Note: the PDK is modified. The flow below ran on IHP SG13G2 with a modified .lib file, in which the cells' delays, pin capacitances and power were randomly rescaled. The results are therefore not those of the original IHP SG13G2. The other PDK files (.lef, .gds, wire RC) are unchanged.

**src/rtl/slow_vram_pkg.sv**
```systemverilog
// Shared slot encodings, slot kinds and the registered control word of the slow VRAM scheduler.
package slow_vram_pkg;

  localparam logic [1:0] SLOT_FIX      = 2'd0;
  localparam logic [1:0] SLOT_SPR_EVEN = 2'd1;
  localparam logic [1:0] SLOT_SPR_ODD  = 2'd2;
  localparam logic [1:0] SLOT_CPU      = 2'd3;

  typedef enum logic [1:0] {
    IDLE  = 2'd0,
    READ  = 2'd1,
    WRITE = 2'd2
  } slot_kind_e;

  // Everything the scheduler drives toward the VRAM and the requester, registered as one word.
  // latch[i] is the capture strobe for slot i.
  typedef struct packed {
    logic       n_boe;
    logic       n_bwe;
    logic       data_oe;
    logic [3:0] latch;
    logic       wr_done;
    logic       wr_busy;
  } vram_ctl_t;

  localparam vram_ctl_t CTL_RESET = '{
    n_boe:   1'b1,
    n_bwe:   1'b1,
    data_oe: 1'b0,
    latch:   4'd0,
    wr_done: 1'b0,
    wr_busy: 1'b0
  };

endpackage

```
**src/rtl/slow_vram_slot_ctr.sv**
```systemverilog
// Phase/slot counter: PH walks 0..SLOT_CYCLES-1, SLOT advances mod 4 at each phase wrap.
// Also exposes the next-state values so the top can register decode aligned with the counter.
module slow_vram_slot_ctr #(
  parameter  int unsigned SLOT_CYCLES = 4,
  localparam int unsigned PH_W        = (SLOT_CYCLES > 1) ? $clog2(SLOT_CYCLES) : 1
) (
  input  logic            clk_i,
  input  logic            rst_n_i,
  input  logic            sync_i,
  output logic [1:0]      slot_o,
  output logic [1:0]      slot_nxt_c,
  output logic [PH_W-1:0] ph_nxt_c,
  output logic            slot_start_c,
  output logic            slot_last_c
);

  localparam logic [PH_W-1:0] PH_LAST = PH_W'(SLOT_CYCLES - 1);

  logic [PH_W-1:0] ph_q, ph_d;
  logic [1:0]      slot_q, slot_d;

  // Next phase/slot; realignment wins over normal counting.
  always_comb begin
    ph_d        = ph_q + PH_W'(1);
    slot_d      = slot_q;
    slot_last_c = (ph_q == PH_LAST);
    if (sync_i) begin
      ph_d   = '0;
      slot_d = '0;
    end else if (slot_last_c) begin
      ph_d   = '0;
      slot_d = slot_q + 2'd1;
    end
    slot_start_c = (ph_d == '0);
    slot_nxt_c   = slot_d;
    ph_nxt_c     = ph_d;
  end

  // Counter state; reset has priority over realignment.
  always_ff @(posedge clk_i) begin
    if (!rst_n_i) begin
      ph_q   <= '0;
      slot_q <= '0;
    end else begin
      ph_q   <= ph_d;
      slot_q <= slot_d;
    end
  end

  assign slot_o = slot_q;

endmodule

```
**src/rtl/slow_vram_sched.sv**
```systemverilog
// Slow VRAM access-slot scheduler: FIX / SPR even / SPR odd / CPU slots, each SLOT_CYCLES long,
// with registered VRAM strobes and the CPU write-pending handshake serviced in the CPU slot.
module slow_vram_sched
  import slow_vram_pkg::*;
#(
  parameter int unsigned SLOT_CYCLES = 4,
  parameter int unsigned WE_FIRST    = 1,
  parameter int unsigned WE_LAST     = 2
) (
  input  logic       clk_24m_i,
  input  logic       nreset_i,
  input  logic       seq_sync_i,
  input  logic       fix_en_i,
  input  logic       spr_en_i,
  input  logic       n_vram_write_req_i,
  input  logic       reg_vramaddr_msb_i,
  output logic [1:0] slot_sel_o,
  output logic       n_boe_o,
  output logic       n_bwe_o,
  output logic       data_oe_o,
  output logic       latch_fix_o,
  output logic       latch_spr_even_o,
  output logic       latch_spr_odd_o,
  output logic       latch_cpu_o,
  output logic       wr_busy_o,
  output logic       wr_done_o
);

  localparam int unsigned     PH_W    = (SLOT_CYCLES > 1) ? $clog2(SLOT_CYCLES) : 1;
  localparam logic [PH_W-1:0] PH_LAST = PH_W'(SLOT_CYCLES - 1);
  localparam logic [PH_W-1:0] PH_WE_F = PH_W'(WE_FIRST);
  localparam logic [PH_W-1:0] PH_WE_L = PH_W'(WE_LAST);

  logic [1:0]      slot_cur;
  logic [1:0]      slot_nxt;
  logic [PH_W-1:0] ph_nxt;
  logic            slot_start;
  logic            slot_last;

  slot_kind_e      kind_q, kind_d;
  logic            pending_q, pending_d;
  logic [1:0]      slot_sel_q, slot_sel_d;
  vram_ctl_t       ctl_q, ctl_d;
  logic            wr_set;
  logic            wr_clr;

  slow_vram_slot_ctr #(
    .SLOT_CYCLES (SLOT_CYCLES)
  ) u_ctr (
    .clk_i        (clk_24m_i),
    .rst_n_i      (nreset_i),
    .sync_i       (seq_sync_i),
    .slot_o       (slot_cur),
    .slot_nxt_c   (slot_nxt),
    .ph_nxt_c     (ph_nxt),
    .slot_start_c (slot_start),
    .slot_last_c  (slot_last)
  );

  // Slot kind, pending flag and the control word for the cycle being entered.
  always_comb begin
    kind_d     = kind_q;
    pending_d  = pending_q;
    slot_sel_d = slot_sel_q;
    ctl_d      = CTL_RESET;

    // Enables and the pending flag are frozen for the slot on the edge that enters its PH0.
    if (slot_start) begin
      slot_sel_d = slot_nxt;
      case (slot_nxt)
        SLOT_FIX:      kind_d = fix_en_i ? READ : IDLE;
        SLOT_SPR_EVEN: kind_d = spr_en_i ? READ : IDLE;
        SLOT_SPR_ODD:  kind_d = spr_en_i ? READ : IDLE;
        default:       kind_d = pending_q ? WRITE : READ;
      endcase
    end else begin
      slot_sel_d = slot_cur;
    end

    // A new request on the committing edge re-arms the flag instead of being lost.
    wr_set = !n_vram_write_req_i && !reg_vramaddr_msb_i;
    wr_clr = (kind_q == WRITE) && slot_last;
    if (wr_clr) begin
      pending_d = wr_set;
    end else if (wr_set) begin
      pending_d = 1'b1;
    end

    case (kind_d)
      READ: begin
        ctl_d.n_boe          = (ph_nxt == '0);
        ctl_d.latch[slot_nxt] = (ph_nxt == PH_LAST);
      end
      WRITE: begin
        ctl_d.data_oe = 1'b1;
        ctl_d.n_bwe   = !((ph_nxt >= PH_WE_F) && (ph_nxt <= PH_WE_L));
        ctl_d.wr_done = (ph_nxt == PH_LAST);
      end
      default: ;
    endcase
    ctl_d.wr_busy = pending_d || (kind_d == WRITE);
  end

  // Registered state and outputs; reset is treated as entering FIX PH0.
  always_ff @(posedge clk_24m_i) begin
    if (!nreset_i) begin
      kind_q     <= fix_en_i ? READ : IDLE;
      pending_q  <= 1'b0;
      slot_sel_q <= SLOT_FIX;
      ctl_q      <= CTL_RESET;
    end else begin
      kind_q     <= kind_d;
      pending_q  <= pending_d;
      slot_sel_q <= slot_sel_d;
      ctl_q      <= ctl_d;
    end
  end

  assign slot_sel_o       = slot_sel_q;
  assign n_boe_o          = ctl_q.n_boe;
  assign n_bwe_o          = ctl_q.n_bwe;
  assign data_oe_o        = ctl_q.data_oe;
  assign latch_fix_o      = ctl_q.latch[SLOT_FIX];
  assign latch_spr_even_o = ctl_q.latch[SLOT_SPR_EVEN];
  assign latch_spr_odd_o  = ctl_q.latch[SLOT_SPR_ODD];
  assign latch_cpu_o      = ctl_q.latch[SLOT_CPU];
  assign wr_busy_o        = ctl_q.wr_busy;
  assign wr_done_o        = ctl_q.wr_done;

endmodule
```
**config.mk**
```make
export PLATFORM = ihp-sg13g2
export DESIGN_NAME = slow_vram_sched
export DESIGN_NICKNAME = d
export VERILOG_FILES = /design/src/rtl/slow_vram_pkg.sv /design/src/rtl/slow_vram_slot_ctr.sv /design/src/rtl/slow_vram_sched.sv
export SDC_FILE = /design/constraint.sdc
export NUM_CORES = 1
export LEC_CHECK = 0
export BUFFER_PORTS_ARGS = -buffer_cell sg13g2_buf_4
export CAP_MARGIN = 5
export CORE_AREA = 18 18 81 84
export DETAILED_ROUTE_END_ITERATION = 6
export DIE_AREA = 0 0 99 102
export LIB_FILES = /design/modified/sg13g2_stdcell_typ_1p20V_25C.lib
export SETUP_SLACK_MARGIN = 0.3
export SLEW_MARGIN = 25
export SYNTH_ARGS = -nofsm -noshare
export SYNTH_HDL_FRONTEND = slang
export SYNTH_SLANG_ARGS = --single-unit
```
**constraint.sdc**
```tcl
create_clock -name clk_24m_i -period 3.15 [get_ports clk_24m_i]
set_input_delay 0 -clock clk_24m_i [delete_from_list [all_inputs] [get_ports clk_24m_i]]
set_output_delay 0 -clock clk_24m_i [all_outputs]
set_load 0.02 [all_outputs]
```
**ihp-sg13g2_excerpts/config.mk**
```make
# Excerpt of ihp-sg13g2/config.mk
# The design's config.mk overrides what is set with ?=.
export DONT_USE_CELLS += \
sg13g2_lgcp_1 \
sg13g2_sighold \
sg13g2_slgcp_1 \
sg13g2_dfrbp_2
export MIN_ROUTING_LAYER    ?= Metal2
export MAX_ROUTING_LAYER    ?= Metal5
```
**ihp-sg13g2_excerpts/tech.lef**
```lef
# Excerpt of ihp-sg13g2/lef/sg13g2_tech.lef
LAYER Metal2
  TYPE ROUTING ;
  DIRECTION VERTICAL ;
  PITCH 0.48 ;
  WIDTH 0.20 ;
END Metal2
LAYER Metal3
  TYPE ROUTING ;
  DIRECTION HORIZONTAL ;
  PITCH 0.42 ;
  WIDTH 0.20 ;
END Metal3
LAYER Metal4
  TYPE ROUTING ;
  DIRECTION VERTICAL ;
  PITCH 0.48 ;
  WIDTH 0.20 ;
END Metal4
LAYER Metal5
  TYPE ROUTING ;
  DIRECTION HORIZONTAL ;
  PITCH 0.42 ;
  WIDTH 0.20 ;
END Metal5
# Excerpt of ihp-sg13g2/lef/sg13g2_stdcell.lef
SITE CoreSite
  CLASS CORE ;
  SIZE 0.48 BY 3.78 ;
END CoreSite
```
**ihp-sg13g2_excerpts/setRC.tcl**
```tcl
# Excerpt of ihp-sg13g2/setRC.tcl
# Resistance in kohm and capacitance in pF, per um of wire. Final timing uses extracted values instead.
set_layer_rc -layer Metal2 -resistance 2.53519E-03 -capacitance 1.69121E-04
set_layer_rc -layer Metal3 -resistance 1.54329E-03 -capacitance 1.82832E-04
set_layer_rc -layer Metal4 -resistance 6.31424E-04 -capacitance 1.66454E-04
set_layer_rc -layer Metal5 -resistance 6.84051E-04 -capacitance 8.57431E-05
set_wire_rc -signal -resistance 2.07259E-03 -capacitance 1.73072E-04
set_wire_rc -clock -resistance 2.48603E-03 -capacitance 1.44812E-04
```
**ihp-sg13g2_excerpts/modified/cells.lib**
```liberty
/* Modified .lib (not the original IHP SG13G2 values) */
/* An excerpt, not the whole library; the values are the modified ones that the flow read. Cells:
   for some kinds of gate, the type with the most total area after synthesis of the first run. Some
   cells of the worst setup path after layout of the first run are included. Some of that path's
   arcs have their delay table, with only the index points near the path's slews and loads. Where
   several tables fit an arc's edges, the slowest sets its delay; tables that set no delay on this
   path are left out. Further tables are examples, with their first few index points only. Other
   cells, attributes and tables are omitted. */
/* /design/modified/sg13g2_stdcell_typ_1p20V_25C.lib (modified) */
library (sg13g2_stdcell_typ_1p20V_25C) {
  delay_model : table_lookup;
  capacitive_load_unit (1,pf);
  leakage_power_unit : "1pW";
  time_unit : "1ns";
  voltage_unit : "1V";
  nom_voltage : 1.2;
  power_lut_template (POWER_7x7ds1) {
    variable_1 : input_transition_time;
    variable_2 : total_output_net_capacitance;
  }
  lu_table_template (TIMING_DELAY_7x7ds1) {
    variable_1 : input_net_transition;
    variable_2 : total_output_net_capacitance;
  }
  power_lut_template (passive_POWER_7x1ds1) {
    variable_1 : input_transition_time;
  }
  cell (sg13g2_a21oi_1) {
    area : 9.072;
    cell_leakage_power : 145.386;
    pin (Y) {
      direction : "output";
      function : "!((A1*A2)+B1)";
    }
    pin (A1) {
      direction : "input";
      capacitance : 0.00262211;
    }
    pin (A2) {
      direction : "input";
      capacitance : 0.00265306;
    }
    pin (B1) {
      direction : "input";
      capacitance : 0.00250411;
    }
  }
  cell (sg13g2_a221oi_1) {
    area : 14.5152;
    pin (Y) {
      direction : "output";
      function : "!((A1*A2)+(B1*B2)+C1)";
      timing () {
        related_pin : "B1";
        timing_sense : negative_unate;
        timing_type : combinational;
        when : "(A1 * !A2 * B2 * !C1)";
        cell_rise (TIMING_DELAY_7x7ds1) {
          index_1 ("0.0966, 0.174, 0.3294");
          index_2 ("0.001, 0.0234");
          values ( \
            "0.148968, 0.397659", \
            "0.172735, 0.429339", \
            "0.207324, 0.490782" \
          );
        }
      }
    }
    pin (A1) {
      direction : "input";
      capacitance : 0.0025809;
    }
    pin (A2) {
      direction : "input";
      capacitance : 0.00261215;
    }
    pin (B1) {
      direction : "input";
      capacitance : 0.00254434;
    }
    pin (B2) {
      direction : "input";
      capacitance : 0.00262791;
    }
    pin (C1) {
      direction : "input";
      capacitance : 0.00248463;
    }
  }
  cell (sg13g2_and3_1) {
    area : 12.7008;
    cell_leakage_power : 337.323;
    pin (X) {
      direction : "output";
      function : "(A*B*C)";
      timing () {
        related_pin : "A";
        timing_sense : positive_unate;
        timing_type : combinational;
        cell_rise (TIMING_DELAY_7x7ds1) {
          index_1 ("0.0186, 0.0966, 0.174");
          index_2 ("0.001, 0.0234");
          values ( \
            "0.164518, 0.30288", \
            "0.222711, 0.362007", \
            "0.265074, 0.407179" \
          );
        }
      }
    }
    pin (A) {
      direction : "input";
      capacitance : 0.00240893;
    }
    pin (B) {
      direction : "input";
      capacitance : 0.00238869;
    }
    pin (C) {
      direction : "input";
      capacitance : 0.00239636;
    }
  }
  cell (sg13g2_dfrbpq_1) {
    area : 48.9888;
    cell_leakage_power : 1153.77;
    pin (Q) {
      direction : "output";
      function : "IQ";
      timing () {
        related_pin : "CLK";
        timing_sense : non_unate;
        timing_type : rising_edge;
        cell_rise (TIMING_DELAY_7x7ds1) {
          index_1 ("0.0186, 0.0966");
          index_2 ("0.0234, 0.039");
          values ( \
            "0.228203, 0.272818", \
            "0.267493, 0.312228" \
          );
        }
      }
    }
    pin (CLK) {
      direction : "input";
      capacitance : 0.00335131;
      internal_power () {
        rise_power (passive_POWER_7x1ds1) {
          index_1 ("0.0186, 0.0966, 0.174");
          values ( \
            "0.00883744, 0.0085284, 0.00854952" \
          );
        }
      }
    }
    pin (D) {
      direction : "input";
      capacitance : 0.00171774;
    }
    pin (RESET_B) {
      direction : "input";
      capacitance : 0.00615486;
    }
    ff (IQ,IQN) {
      clear : "RESET_B'";
      clocked_on : "CLK";
      next_state : "D";
    }
  }
  cell (sg13g2_inv_1) {
    area : 5.4432;
    cell_leakage_power : 126.006;
    pin (Y) {
      direction : "output";
      function : "!(A)";
      timing () {
        related_pin : "A";
        timing_sense : negative_unate;
        timing_type : combinational;
        cell_fall (TIMING_DELAY_7x7ds1) {
          index_1 ("0.0186, 0.0966, 0.174");
          index_2 ("0.001, 0.0234");
          values ( \
            "0.0326094, 0.118323", \
            "0.0650821, 0.193274", \
            "0.0826672, 0.249108" \
          );
        }
      }
    }
    pin (A) {
      direction : "input";
      capacitance : 0.00235131;
    }
  }
  cell (sg13g2_mux2_1) {
    area : 18.144;
    cell_leakage_power : 307.924;
    pin (X) {
      direction : "output";
      function : "(!S*A0)+(S*A1)";
      timing () {
        related_pin : "A0";
        timing_sense : positive_unate;
        timing_type : combinational;
        cell_rise (TIMING_DELAY_7x7ds1) {
          index_1 ("0.0186, 0.0966, 0.174");
          index_2 ("0.001, 0.0234");
          values ( \
            "0.1112, 0.2106", \
            "0.161187, 0.261055", \
            "0.195202, 0.296327" \
          );
        }
      }
    }
    pin (A0) {
      direction : "input";
      capacitance : 0.00241908;
    }
    pin (A1) {
      direction : "input";
      capacitance : 0.00250961;
    }
    pin (S) {
      direction : "input";
      capacitance : 0.00439377;
    }
  }
  cell (sg13g2_nand2b_1) {
    area : 9.072;
    cell_leakage_power : 288.104;
    pin (Y) {
      direction : "output";
      function : "!(!A_N*B)";
      timing () {
        related_pin : "A_N";
        timing_sense : positive_unate;
        timing_type : combinational;
        cell_rise (TIMING_DELAY_7x7ds1) {
          index_1 ("0.0186, 0.0966");
          index_2 ("0.001, 0.0234, 0.039");
          values ( \
            "0.0526108, 0.118739, 0.162695", \
            "0.0862955, 0.153, 0.197145" \
          );
        }
      }
      internal_power () {
        related_pin : "B";
        rise_power (POWER_7x7ds1) {
          index_1 ("0.0186, 0.0966, 0.174");
          index_2 ("0.001, 0.0234");
          values ( \
            "0.00112039, 0.00120436", \
            "0.00104106, 0.00113203", \
            "0.00111256, 0.00109894" \
          );
        }
      }
    }
    pin (A_N) {
      direction : "input";
      capacitance : 0.00197312;
    }
    pin (B) {
      direction : "input";
      capacitance : 0.00266233;
    }
  }
  cell (sg13g2_nor2b_1) {
    area : 9.072;
    cell_leakage_power : 140.679;
    pin (Y) {
      direction : "output";
      function : "!(A+!B_N)";
      timing () {
        related_pin : "A";
        timing_sense : negative_unate;
        timing_type : combinational;
        cell_rise (TIMING_DELAY_7x7ds1) {
          index_1 ("0.0186, 0.0966, 0.174");
          index_2 ("0.001, 0.0234, 0.039");
          values ( \
            "0.0388542, 0.184897, 0.284082", \
            "0.0640795, 0.223696, 0.323007", \
            "0.0776779, 0.260482, 0.36136" \
          );
        }
      }
    }
    pin (A) {
      direction : "input";
      capacitance : 0.0026896;
    }
    pin (B_N) {
      direction : "input";
      capacitance : 0.00208466;
    }
  }
  cell (sg13g2_o21ai_1) {
    area : 9.072;
    cell_leakage_power : 225.419;
    pin (Y) {
      direction : "output";
      function : "!((A1+A2)*B1)";
      timing () {
        related_pin : "A1";
        timing_sense : negative_unate;
        timing_type : combinational;
        cell_rise (TIMING_DELAY_7x7ds1) {
          index_1 ("0.0186, 0.0966, 0.174, 0.3294");
          index_2 ("0.001, 0.0234");
          values ( \
            "0.0875624, 0.292951", \
            "0.124906, 0.335402", \
            "0.149188, 0.371732", \
            "0.183636, 0.438223" \
          );
        }
        cell_fall (TIMING_DELAY_7x7ds1) {
          index_1 ("0.0186, 0.0966, 0.174");
          index_2 ("0.001, 0.0234, 0.039");
          values ( \
            "0.0607089, 0.185213, 0.269986", \
            "0.095908, 0.231287, 0.316673", \
            "0.117751, 0.27025, 0.359009" \
          );
        }
      }
      internal_power () {
        related_pin : "B1";
        rise_power (POWER_7x7ds1) {
          index_1 ("0.0186, 0.0966");
          index_2 ("0.001, 0.0234, 0.039");
          values ( \
            "0.00100116, 0.00130476, 0.00130026", \
            "0.000910496, 0.00116523, 0.00118827" \
          );
        }
      }
    }
    pin (A1) {
      direction : "input";
      capacitance : 0.00340527;
    }
    pin (A2) {
      direction : "input";
      capacitance : 0.00337401;
    }
    pin (B1) {
      direction : "input";
      capacitance : 0.00324173;
    }
  }
  cell (sg13g2_or4_1) {
    area : 14.5152;
    cell_leakage_power : 153.895;
    pin (X) {
      direction : "output";
      function : "(A+B+C+D)";
      timing () {
        related_pin : "A";
        timing_sense : positive_unate;
        timing_type : combinational;
        cell_rise (TIMING_DELAY_7x7ds1) {
          index_1 ("0.0186, 0.0966, 0.174");
          index_2 ("0.001, 0.0234");
          values ( \
            "0.0871395, 0.176976", \
            "0.142713, 0.232352", \
            "0.181115, 0.272347" \
          );
        }
      }
    }
    pin (A) {
      direction : "input";
      capacitance : 0.002769;
    }
    pin (B) {
      direction : "input";
      capacitance : 0.00267195;
    }
    pin (C) {
      direction : "input";
      capacitance : 0.0026369;
    }
    pin (D) {
      direction : "input";
      capacitance : 0.00254905;
    }
  }
  cell (sg13g2_tiehi) {
    area : 7.2576;
    cell_leakage_power : 114.39;
    pin (L_HI) {
      direction : "output";
      function : "1";
    }
  }
  cell (sg13g2_xnor2_1) {
    area : 14.5152;
    cell_leakage_power : 223.982;
    pin (Y) {
      direction : "output";
      function : "!(A^B)";
      timing () {
        related_pin : "A";
        timing_sense : non_unate;
        timing_type : combinational;
        cell_rise (TIMING_DELAY_7x7ds1) {
          index_1 ("0.0186, 0.0966, 0.174");
          index_2 ("0.001, 0.0234, 0.039");
          values ( \
            "0.0962811, 0.329955, 0.489134", \
            "0.14503, 0.386892, 0.546716", \
            "0.175314, 0.43607, 0.597274" \
          );
        }
      }
    }
    pin (A) {
      direction : "input";
      capacitance : 0.004385;
    }
    pin (B) {
      direction : "input";
      capacitance : 0.00396888;
    }
  }
}
```
(results with the modified .lib)
Yosys cells after proc, flatten, opt, wreduce, memory -nomap -nowiden:

Cells that the tools add are included.

* flip-flop bits (word level): 18
* bits in latches: 0
* memory bits (writable): 0
* bits in read-only memories: 0
* output and inout port bits: 11
* memories: 0

* add/subtract/negate cells: 2
* multiply operators: 0
* div/mod/pow operators: 0
* order comparisons: 4
* eq/ne operators: 7
* shifts and indexed selects: 0
* muxes and demuxes: 16
* bitwise gates (word level): 1
* reduce and logical (&&, ||, !) cells: 13

Operator list (count)
* $mux 2: 8
* $eq 2x2->1 const B: 5
* $mux 1: 6
* $add 2x1->2 const B: 2
* $and 4x4->4: 1
* $eq 2x1->1 const B: 2
* $ge 2x1->1 const B: 2
* $logic_and 1x1->1: 4
* $logic_not 2->1: 2
* $pmux 2 s2: 1
* $reduce_and 2->1: 2
* $logic_not 1->1: 3
* $lt 2x3->1 const B: 1
* $demux 1 s2: 1
* $le 2x2->1 const B: 1
* $reduce_or 2->1: 1
* $logic_or 1x1->1: 1

Logic depth before layout (Yosys ltp):

Gate-level depths: netlist of the first run.

* word-level depth: 9
* gate-level depth with buffers: 4
* gate-level depth less buffers: 4

By module:

From an unflattened synthesis of the first run, not the netlist that was laid out.

* cell total of the unflattened synthesis: 78
* area total of the unflattened synthesis: 1446.1 um^2

Modules (own cells, without submodules)
* slow_vram_sched: instances 1, cells an instance 58, area an instance 1099.5 um^2
* slow_vram_slot_ctr: instances 1, cells an instance 20, area an instance 346.6 um^2

Worst setup path before layout of the first run:

No wires, ideal clock.

* path kind: register to register
* start: register slot_sel_o[0] (netlist name)
* end: register kind_q[0]
* arrival: 0.971 ns
* data required time: 3.018 ns
* path slack: 2.047 ns
* cell stages (with the launch flop): 5
* cell sequence: dfrbpq_1 inv_1 a221oi_1 o21ai_1 mux2_1

RTL lines
* to (signal assigned): line slow_vram_sched.sv:107 `kind_q <= fix_en_i ? READ : IDLE;`
* to (signal assigned): line slow_vram_sched.sv:112 `kind_q <= kind_d;`
* to (decl): line slow_vram_sched.sv:40 `slot_kind_e kind_q, kind_d;`

Cells and area after synthesis of the first run, for the excerpt's cell types:

Cells by type
* dfrbpq_1: count 16, total area 783.8 um^2
* o21ai_1: count 5, total area 45.4 um^2
* nand2b_1: count 4, total area 36.3 um^2
* nor2b_1: count 4, total area 36.3 um^2
* a21oi_1: count 3, total area 27.2 um^2
* inv_1: count 4, total area 21.8 um^2
* mux2_1: count 1, total area 18.1 um^2
* a221oi_1: count 1, total area 14.5 um^2
* or4_1: count 1, total area 14.5 um^2
* xnor2_1: count 1, total area 14.5 um^2
* and3_1: count 1, total area 12.7 um^2
* tiehi: count 1, total area 7.3 um^2
* other types (12): count 20, total area 195.9 um^2
* total: count 62, total area 1228.3 um^2

Cell delays on the worst setup path of the routed design of the first run:

With extracted wires. A load is pins plus wire; the timer also models wire resistance, so a delay can differ from the table's value at that load.

* path kind: register to register
* clock arrival at the launching flip-flop: 0.2211 ns

Arc by arc
* dfrbpq_1: timing arc CLK->Q, edges rise->rise, wire delay to the input 0.0000 ns, input transition 0.0582 ns, load 0.0389 pF, cell delay 0.2922 ns, arrival at the output 0.5133 ns
* inv_1: timing arc A->Y, edges rise->fall, wire delay to the input 0.0004 ns, input transition 0.1678 ns, load 0.0149 pF, cell delay 0.1826 ns, arrival at the output 0.6963 ns
* a221oi_1: timing arc B1->Y, edges fall->rise, wire delay to the input 0.0000 ns, input transition 0.1372 ns, load 0.0055 pF, cell delay 0.2122 ns, arrival at the output 0.9085 ns
* o21ai_1: timing arc A1->Y, edges rise->fall, wire delay to the input 0.0001 ns, input transition 0.1649 ns, load 0.0126 pF, cell delay 0.1931 ns, arrival at the output 1.1017 ns
* o21ai_1: timing arc A1->Y, edges fall->rise, wire delay to the input 0.0002 ns, input transition 0.1353 ns, load 0.0052 pF, cell delay 0.1778 ns, arrival at the output 1.2797 ns

* arrival: 1.2798 ns
* data required time: 3.2203 ns
* path slack: 1.9405 ns

(results with the modified .lib)
==> out/results.txt, run 1 <==
TritonCTS clock tree: built
CP bufs+invs: 1
PD cells: 182 nW/um2
Area of the multi-input gates: 401 um2
Largest net degree at the start of global routing: 9
Crit path cell chain: inv_1 > a221oi_1 > o21ai_1 > o21ai_1
Reg area: 784 um2
Post-CTS sizing: 0
RSZ-0062 raised after global routing: false
CTS Hold Buffers Added: 1
Setup TNS: 0 ps
Top Family by Delay on Critical Path: compound AO/OA/AOI/OAI gates
Finished Layout Cells: 100
Die Ht: 102 um
Slew HR: 0.883
I/O pin total: 18
CP max FO: 8
WL per Instance: 20.1 um
Maximum clock path buffer count: 2
ANT nets after route: 0
Total gr overflow: 0
Clock Skew: 2.63 ps
Leak Pwr: 306 nW
I/O Buffers: 17
Clk sink count: 16
Hold Path Class: input port to register
Tapcell count: 0
Vias in the first global route: 511
DR vias/cell: 5.15
Most Frequent Cell on Critical Path: o21ai_1
Layout filler cell count: 249
Most frequent cells in the layout: 17 x buf_4, 16 x dfrbpq_1, 16 x tiehi, 5 x o21ai_1, 5 x buf_2
Max-Cap Viols: 0
Syn-to-layout area delta: 34.0%
Max-fanout violation count: 0
Initial DRT Pass Iterations: 4
Fin. max-slew vios: 0
Final setup violating endpoints: 0
Max Clock Freq: 0.827 GHz
Setup slack after layout: 1940 ps
Post-Syn Instances: 62
Synth warn: 1
CTS root buf: buf_2
Die area: 10100 um2
Netlist cell types: 24
Worst EP arrival: 1280 ps
Core ar.: 4010 um2
Row count: 17
Final hold vios: 0
First-pass GRT wire length: 3230 um
Share of layout cells above drive strength 1: 0.270
Placed cells: 94
Sequential fraction of the synthesis area: 0.638
1st-iter DRT viols: 31
Mapped cell area: 1230 um2
DP HPWL: 1590 um
Routability cong.: 0.491
Worst slack, placed: 1940 ps
Slowest cell delay on critical path: 290 ps
Max VDD drop: 0.00116 V
Total GRT Usage: 0.0318
Routed WL: 2010 um
Worst setup EP type: register
Min Tclk post-route: 1210 ps
Worst-Skew Late Latency: 220 ps
Initial antenna violation count: 0
# DRC: 0
Initial Util: 0.306
H-tree level count: 2
Worst Path Class, Setup: register to register
Diode count: 0
Routed via count: 515
Critical Path RT: 3220 ps
Slew @ Worst Pin: 295 ps
Synthesis-stage register bit count: 16
Layout net count: 109
Slowest CP cell: dfrbpq_1
CTS buffer count: 5
Commonest non-fill, non-tap cell in the layout: buf_4
DIE WIDTH: 99 um
# Post-CTS Setup Buffers: 0
Critical path launch point type: register
CTS clk-pin slew, worst paths: 60 ps
Final worst path period share: 0.384
Syn_area_per_cell: 19.8 um2
Run status: finished, final reports clean
-- synthesized netlist by cell type --
library cell / count / area share
a21o_1: 1 / 0.010
a21oi_1: 3 / 0.022
a221oi_1: 1 / 0.012
a22oi_1: 1 / 0.0088
and2_2: 1 / 0.0089
and3_1: 1 / 0.010
dfrbpq_1: 16 / 0.64
inv_1: 4 / 0.018
inv_2: 2 / 0.012
mux2_1: 1 / 0.015
nand2_1: 1 / 0.0059
nand2b_1: 4 / 0.030
nand3_1: 1 / 0.0074
nand4_1: 2 / 0.018
nor2_1: 4 / 0.024
nor2_2: 1 / 0.0089
nor2b_1: 4 / 0.030
nor3_1: 4 / 0.030
nor4_1: 1 / 0.0089
nor4_2: 1 / 0.018
o21ai_1: 5 / 0.037
or4_1: 1 / 0.012
tiehi: 1 / 0.0059
xnor2_1: 1 / 0.012
-- cell families (layout without fill, tap and decap cells) --
kind of cell | Yosys count | after routing | synth area share
AO/OA/AOI/OAI | 11 | 11 | 0.0901
XOR/XNOR | 1 | 1 | 0.0118
buffers and inverters | 6 | 29 | 0.0295
flip-flops | 16 | 16 | 0.638
multiplexers | 1 | 1 | 0.0148
other | 1 | 16 | 0.00591
AND/OR/NAND/NOR | 26 | 26 | 0.210
-- area by class of cell --
cell class,instances,share of cell area
multi-input combinational,39,0.244
timing repair buffer,18,0.160
inverter,6,0.0221
clock buffer,5,0.0276
sequential,16,0.476
tie,16,0.0706
-- registers in the layout, indices dropped and copies added (netlist names) --
name	count
kind_q	2
n_bwe_o	1
latch_fix_o	1
u_ctr.ph_q	2
n_boe_o	1
latch_spr_odd_o	1
latch_cpu_o	1
latch_spr_even_o	1
pending_q	1
wr_busy_o	1
slot_sel_o	2
data_oe_o	1
wr_done_o	1
-- per-layer routing --
layer,global-route usage,vias up,wire [um]
Metal5,0,-,0
Metal4,0,0,18
Metal3,0.0517,2,993
Metal2,0.0780,227,996
Metal1,-,286,-
-- stage by stage --
step	util	hold slack [ps]	area (um2)	total power [mW]
floorplan	-	65.7	1340	0.234
global placement	0.395	189	1580	0.240
detailed placement	0.395	191	1580	0.240
CTS	0.410	5.94	1650	0.302
global route	0.410	19.8	1650	0.312
finish	0.410	19.5	1650	0.299
-- final timing paths --
path / from / to / slack [ps] / cells past startpoint
worst min register to register: u_ctr.ph_q[0]$_SDFF_PN0_ / u_ctr.ph_q[0]$_SDFF_PN0_ / 340 / 1
worst max-delay path: slot_sel_o[0]$_SDFF_PN0_ / wr_busy_o$_SDFF_PN0_ / 1940 / 4
worst min-delay path: nreset_i / pending_q$_SDFF_PN0_ / 20 / 3
worst max register to register: slot_sel_o[0]$_SDFF_PN0_ / wr_busy_o$_SDFF_PN0_ / 1940 / 4
-- where the power goes --
group / switching, mW / total (mW) / internal [mW]
Combinational: 0.00945 / 0.0152 / 0.00568
Clock: 0.0439 / 0.0614 / 0.0172
Sequential: 0.00249 / 0.222 / 0.220
-- worst register-to-register path, delay by kind of cell, from the launching register on --
family / cells / stage delay [ps]
DFF: 1 / 290
buffers and inverters: 1 / 180
AOI/OAI and AO/OA: 3 / 580
No activity file was read; power rests on OpenSTA's default activity.
==> run 2: changes to the inputs <==
Clock period 3.15 ns to 1.17 ns, I/O delays scaled along.
(results with the modified .lib)
==> run 2 against run 1 <==
Non-clock buffer count is 12 higher. Highest routed layer unchanged. Clock power grew to 3.0 times the previous value. Combinational power grew to 2.9 times the previous value. Largest cell class unchanged. Via count is 12% higher. Wire length is 21% higher.
==> out/results.txt, run 2 (same netlist as run 1, synthesis figures left out) <==
DP HPWL: 1740 um
Final core utilization: 0.457
Max-fanout violation count: 0
Layout filler cell count: 257
Critical Path RT: 1280 ps
Hold Path Class: input port to register
Total GRT Usage: 0.0383
Routed via count: 576
Vias in the first global route: 603
PD cells: 455 nW/um2
Leak Pwr: 282 nW
Overall Power: 833 uW
CTS buffer count: 5
Worst Path Class, Setup: register to register
Finished Layout Cells: 115
I/O pin total: 18
CTS clk-pin slew, worst paths: 60 ps
Metal4 GRT Util: 0
H-tree level count: 2
Slew HR: 0.921
Metal3 usage: 0.0628
Max Clock Freq: 0.934 GHz
Routability cong.: 0.505
First-pass GRT wire length: 3920 um
Final hold vios: 0
Core ar.: 4010 um2
Tapcell count: 0
Max-Cap Viols: 0
Clk sink count: 16
WL per Instance: 21.1 um
I/O Buffers: 17
Syn-to-layout area delta: 49.0%
# DRC: 0
CTS root buf: buf_2
Grt peak-use layer: Metal2
Max VDD drop: 0.00284 V
Run status: finished, final reports clean
Min Tclk post-route: 1070 ps
Initial DRT Pass Iterations: 2
Die area: 10100 um2
Routed WL: 2420 um
ANT nets after route: 0
Largest net degree at the start of global routing: 7
Commonest non-fill, non-tap cell in the layout: buf_4
TritonCTS clock tree: built
Worst setup EP type: register
CP max FO: 3
Most frequent cells in the layout: 18 x buf_4, 16 x tiehi, 11 x dfrbpq_1, 8 x buf_2, 7 x buf_1
Row count: 17
Placed cells: 94
Share of layout cells above drive strength 1: 0.374
Diode count: 0
Maximum clock path buffer count: 2
DR vias/cell: 5.01
Final worst path period share: 0.916
Slew @ Worst Pin: 197 ps
Total gr overflow: 0
Worst-Skew Late Latency: 230 ps
Initial Util: 0.306
Fin. max-slew vios: 0
Layout net count: 121
Setup slack after layout: 98.8 ps
Final setup violating endpoints: 0
Critical path launch point type: register
Die Ht: 102 um
Worst slack, placed: 82.4 ps
1st-iter DRT viols: 49
RSZ-0062 raised after global routing: true
DIE WIDTH: 99 um
Initial antenna violation count: 0
Clock Skew: 3.52 ps
Worst EP arrival: 1180 ps
Setup TNS: 0 ps
Grt Metal2 use: 0.0931
run 2: cell count changes in the layout (fill, tap and decap cells not counted), moves of 2 or more:
cell      change
nor3_2        +2
dfrbpq_2      +5
inv_4         +2
inv_1         +2
buf_2         +3
dfrbpq_1      -5
nor3_1        -2
buf_1         +7
run 2: metal layers:
layer	part of all wire	vias to the layer above	wire length (um)
Metal3	0.45	8	1080
Metal5	0	-	0
Metal1	-	317	-
Metal4	0.013	0	31
Metal2	0.54	251	1310
run 2: cell type report:
type,count,area (um2),area share
timing repair buffer,30,379,0.207
clock inverter,3,16.3,0.00892
clock buffer,5,45.4,0.0248
inverter,6,45.4,0.0248
tie,16,116,0.0634
sequential,16,793,0.433
multi-input combinational,39,435,0.238
run 2: repair_timing:
item                                    in CTS  in global routing
endpoints found under the setup margin       7                 13
resized for setup                            3                  8
hold buffers                                 1                  0
hold endpoints to repair                     1                  0
pin swaps                                    6                  7
setup buffers                                9                  3
run 2: metrics by stage:
stage,hold WS [ps],area (um2)
2_1_floorplan,65.6,1350
3_3_place_gp,191,1600
3_5_place_dp,194,1600
4_1_cts,5.05,1760
5_1_grt,4.38,1830
6_report,17.8,1830
run 2: power by group:
part / internal [mW] / switching [mW]
sequential: 0.593 / 0.00825
clock: 0.0505 / 0.137
combinational: 0.0169 / 0.0278
run 2: critical path, cell delays in order (launching register included):
cell and delay (ps):
dfrbpq_1 200, inv_1 90, nor4_2 180, o21ai_1 160, buf_1 120, or4_1 200
run 2: final timing paths:
kind / depth (start not counted) / start / end / slack, ps
max: 5 / pending_q$_SDFF_PN0_ / n_bwe_o$_SDFF_PN1_ / 100
min: 3 / nreset_i / pending_q$_SDFF_PN0_ / 20
max reg2reg: 5 / pending_q$_SDFF_PN0_ / n_bwe_o$_SDFF_PN1_ / 100
min reg2reg: 1 / kind_q[0]$_DFF_P_ / wr_done_o$_SDFF_PN0_ / 330
==> run 3: changes to the inputs <==
Settings changed: MAX_ROUTING_LAYER set to Metal4.
(results with the modified .lib)
==> run 3 against run 2 <==
Critical path depth is the same. Final cell count grew 2.6%. Non-clock buffer count up 3. Cell area up 1.5%. Hold slack hardly changed. Combinational power barely moved. Count of clock-buffer cells in the layout unchanged. Flip-flop and latch count did not move. Utilization increased by 0.68 points. Setup slack worse by 3.3 ps. Maximum frequency is 0.31% lower. Global-route usage up 1.5 points. Largest cell class unchanged.
==> out/results.txt, run 3 (same netlist as run 1, synthesis figures left out) <==
Cells on worst reg2reg path: 5
1st-iter DRT viols: 37
Share of layout cells above drive strength 1: 0.356
Clk sink count: 16
Fin. max-slew vios: 0
Crit path cell chain: inv_8 > nor4_2 > o21ai_1 > buf_1 > or4_1
Total gr overflow: 0
Core ar.: 4010 um2
H-tree level count: 2
Largest net degree at the start of global routing: 7
CP max FO: 4
Hold Path Stages: 3
Final hold vios: 0
Die area: 10100 um2
DR vias/cell: 4.99
WL per Instance: 21.2 um
Commonest non-fill, non-tap cell in the layout: buf_4
Worst setup EP type: register
I/O pin total: 18
Worst hold slack: 17.9 ps
Tapcell count: 0
Critical Path RT: 1280 ps
Reg2reg end: n_bwe_o$_SDFF_PN1_
CTS root buf: buf_2
Layout net count: 124
Top Family by Delay on Critical Path: simple AND/OR/NAND/NOR gates
Routed length on Metal3: 1100 um
Leak Pwr: 278 nW
Routability cong.: 0.627
Wl on Metal2: 1300 um
Total GRT Usage: 0.0533
Setup TNS: 0 ps
Worst EP arrival: 1190 ps
PD cells: 448 nW/um2
Maximum clock path buffer count: 2
CP bufs+invs: 2
R2R Path Start: slot_sel_o[1]$_SDFF_PN0_
Slew HR: 0.919
Worst Hold Endpoint: u_ctr.ph_q[0]$_SDFF_PN0_
Max Clock Freq: 0.931 GHz
CTS clk-pin slew, worst paths: 70 ps
Most frequent cells in the layout: 18 x buf_4, 16 x tiehi, 11 x dfrbpq_1, 11 x buf_1, 7 x buf_2
Syn-to-layout area delta: 51.3%
Hold Path Class: input port to register
Highest metal layer with signal wires: Metal4
Worst slack, placed: 82.4 ps
Routed WL: 2500 um
Row count: 17
ANT nets after route: 0
Initial antenna violation count: 0
Slew @ Worst Pin: 202 ps
Max-Cap Viols: 0
Run status: finished, final reports clean
Slowest CP cell: dfrbpq_2
Setup slack after layout: 95.5 ps
Worst-Skew Late Latency: 230 ps
Slowest cell delay on critical path: 240 ps
Die Ht: 102 um
RSZ-0062 raised after global routing: true
Layout filler cell count: 259
First-pass GRT wire length: 3930 um
Diode count: 0
Clock Skew: 1.87 ps
Reg-to-reg setup timing slack: 100 ps
DR WL Metal4: 112 um
CTS buffer count: 5
Max-fanout violation count: 0
DP HPWL: 1740 um
Critical path launch point type: register
Vias in the first global route: 614
Final setup violating endpoints: 0
Max VDD drop: 0.00235 V
Crit. path cell count: 5
DIE WIDTH: 99 um
# DRC: 0
TritonCTS clock tree: built
Initial DRT Pass Iterations: 4
Final worst path period share: 0.918
I/O Buffers: 17
Min Tclk post-route: 1070 ps
Initial Util: 0.306
Routed via count: 589
Worst Path Class, Setup: register to register
Hold path startpoint: nreset_i
[run 3: how the worst max path moves through the flow]
stage | to | startpoint | slack, ps
final | n_bwe_o$_SDFF_PN1_ | slot_sel_o[1]$_SDFF_PN0_ | 100
after global routing | data_oe_o$_SDFF_PN0_ | slot_sel_o[1]$_SDFF_PN0_ | 5
after CTS | wr_busy_o$_SDFF_PN0_ | u_ctr.ph_q[0]$_SDFF_PN0_ | 110
after detailed placement | n_bwe_o$_SDFF_PN1_ | slot_sel_o[1]$_SDFF_PN0_ | 80
after global placement | n_bwe_o$_SDFF_PN1_ | slot_sel_o[1]$_SDFF_PN0_ | 100
after floorplan | n_bwe_o$_SDFF_PN1_ | slot_sel_o[1]$_SDFF_PN0_ | 170
[run 3: tightest hold or removal path: stages]
cell and delay, ps:
buf_4 80, nand2b_1 80, nor2_1 60
[run 3: through the flow]
stage / utilization / area [um2] / total power [mW] / std cells
global route: 0.463 / 1860 / 0.876 / 118
floorplan: - / 1350 / 0.630 / 77
CTS: 0.439 / 1760 / 0.840 / 112
detailed placement: 0.398 / 1600 / 0.649 / 94
finish: 0.463 / 1860 / 0.833 / 118
global placement: 0.398 / 1600 / 0.647 / 94
[run 3: routing by layer]
metal,up-vias,GRT usage
Metal5,-,-
Metal2,249,0.0945
Metal1,322,-
Metal3,18,0.0628
Metal4,0,0
[run 3: where the power goes]
group	internal, mW	total (mW)	switching [mW]
logic	0.0169	0.0448	0.0279
clock network	0.0505	0.188	0.137
registers	0.593	0.601	0.00809
total	0.660	0.833	0.173
[run 3: layout make-up]
class | instances | area, um2 | share of cell area
clock buffers | 5 | 45.4 | 0.0244
multi-input cells | 39 | 435 | 0.234
tie cells | 16 | 116 | 0.0625
flip-flops and latches | 16 | 793 | 0.427
repair buffers | 33 | 399 | 0.215
clock inverters | 3 | 16.3 | 0.00879
inverters | 6 | 52.6 | 0.0283
[run 3: timing repair]
item,in CTS,in global routing
gates cloned,0,0
setup buffers,9,6
pin swaps,6,9
gates resized for setup,3,8
hold buffers,1,0
endpoints found under the hold margin,1,0
endpoints found under the setup margin,7,13
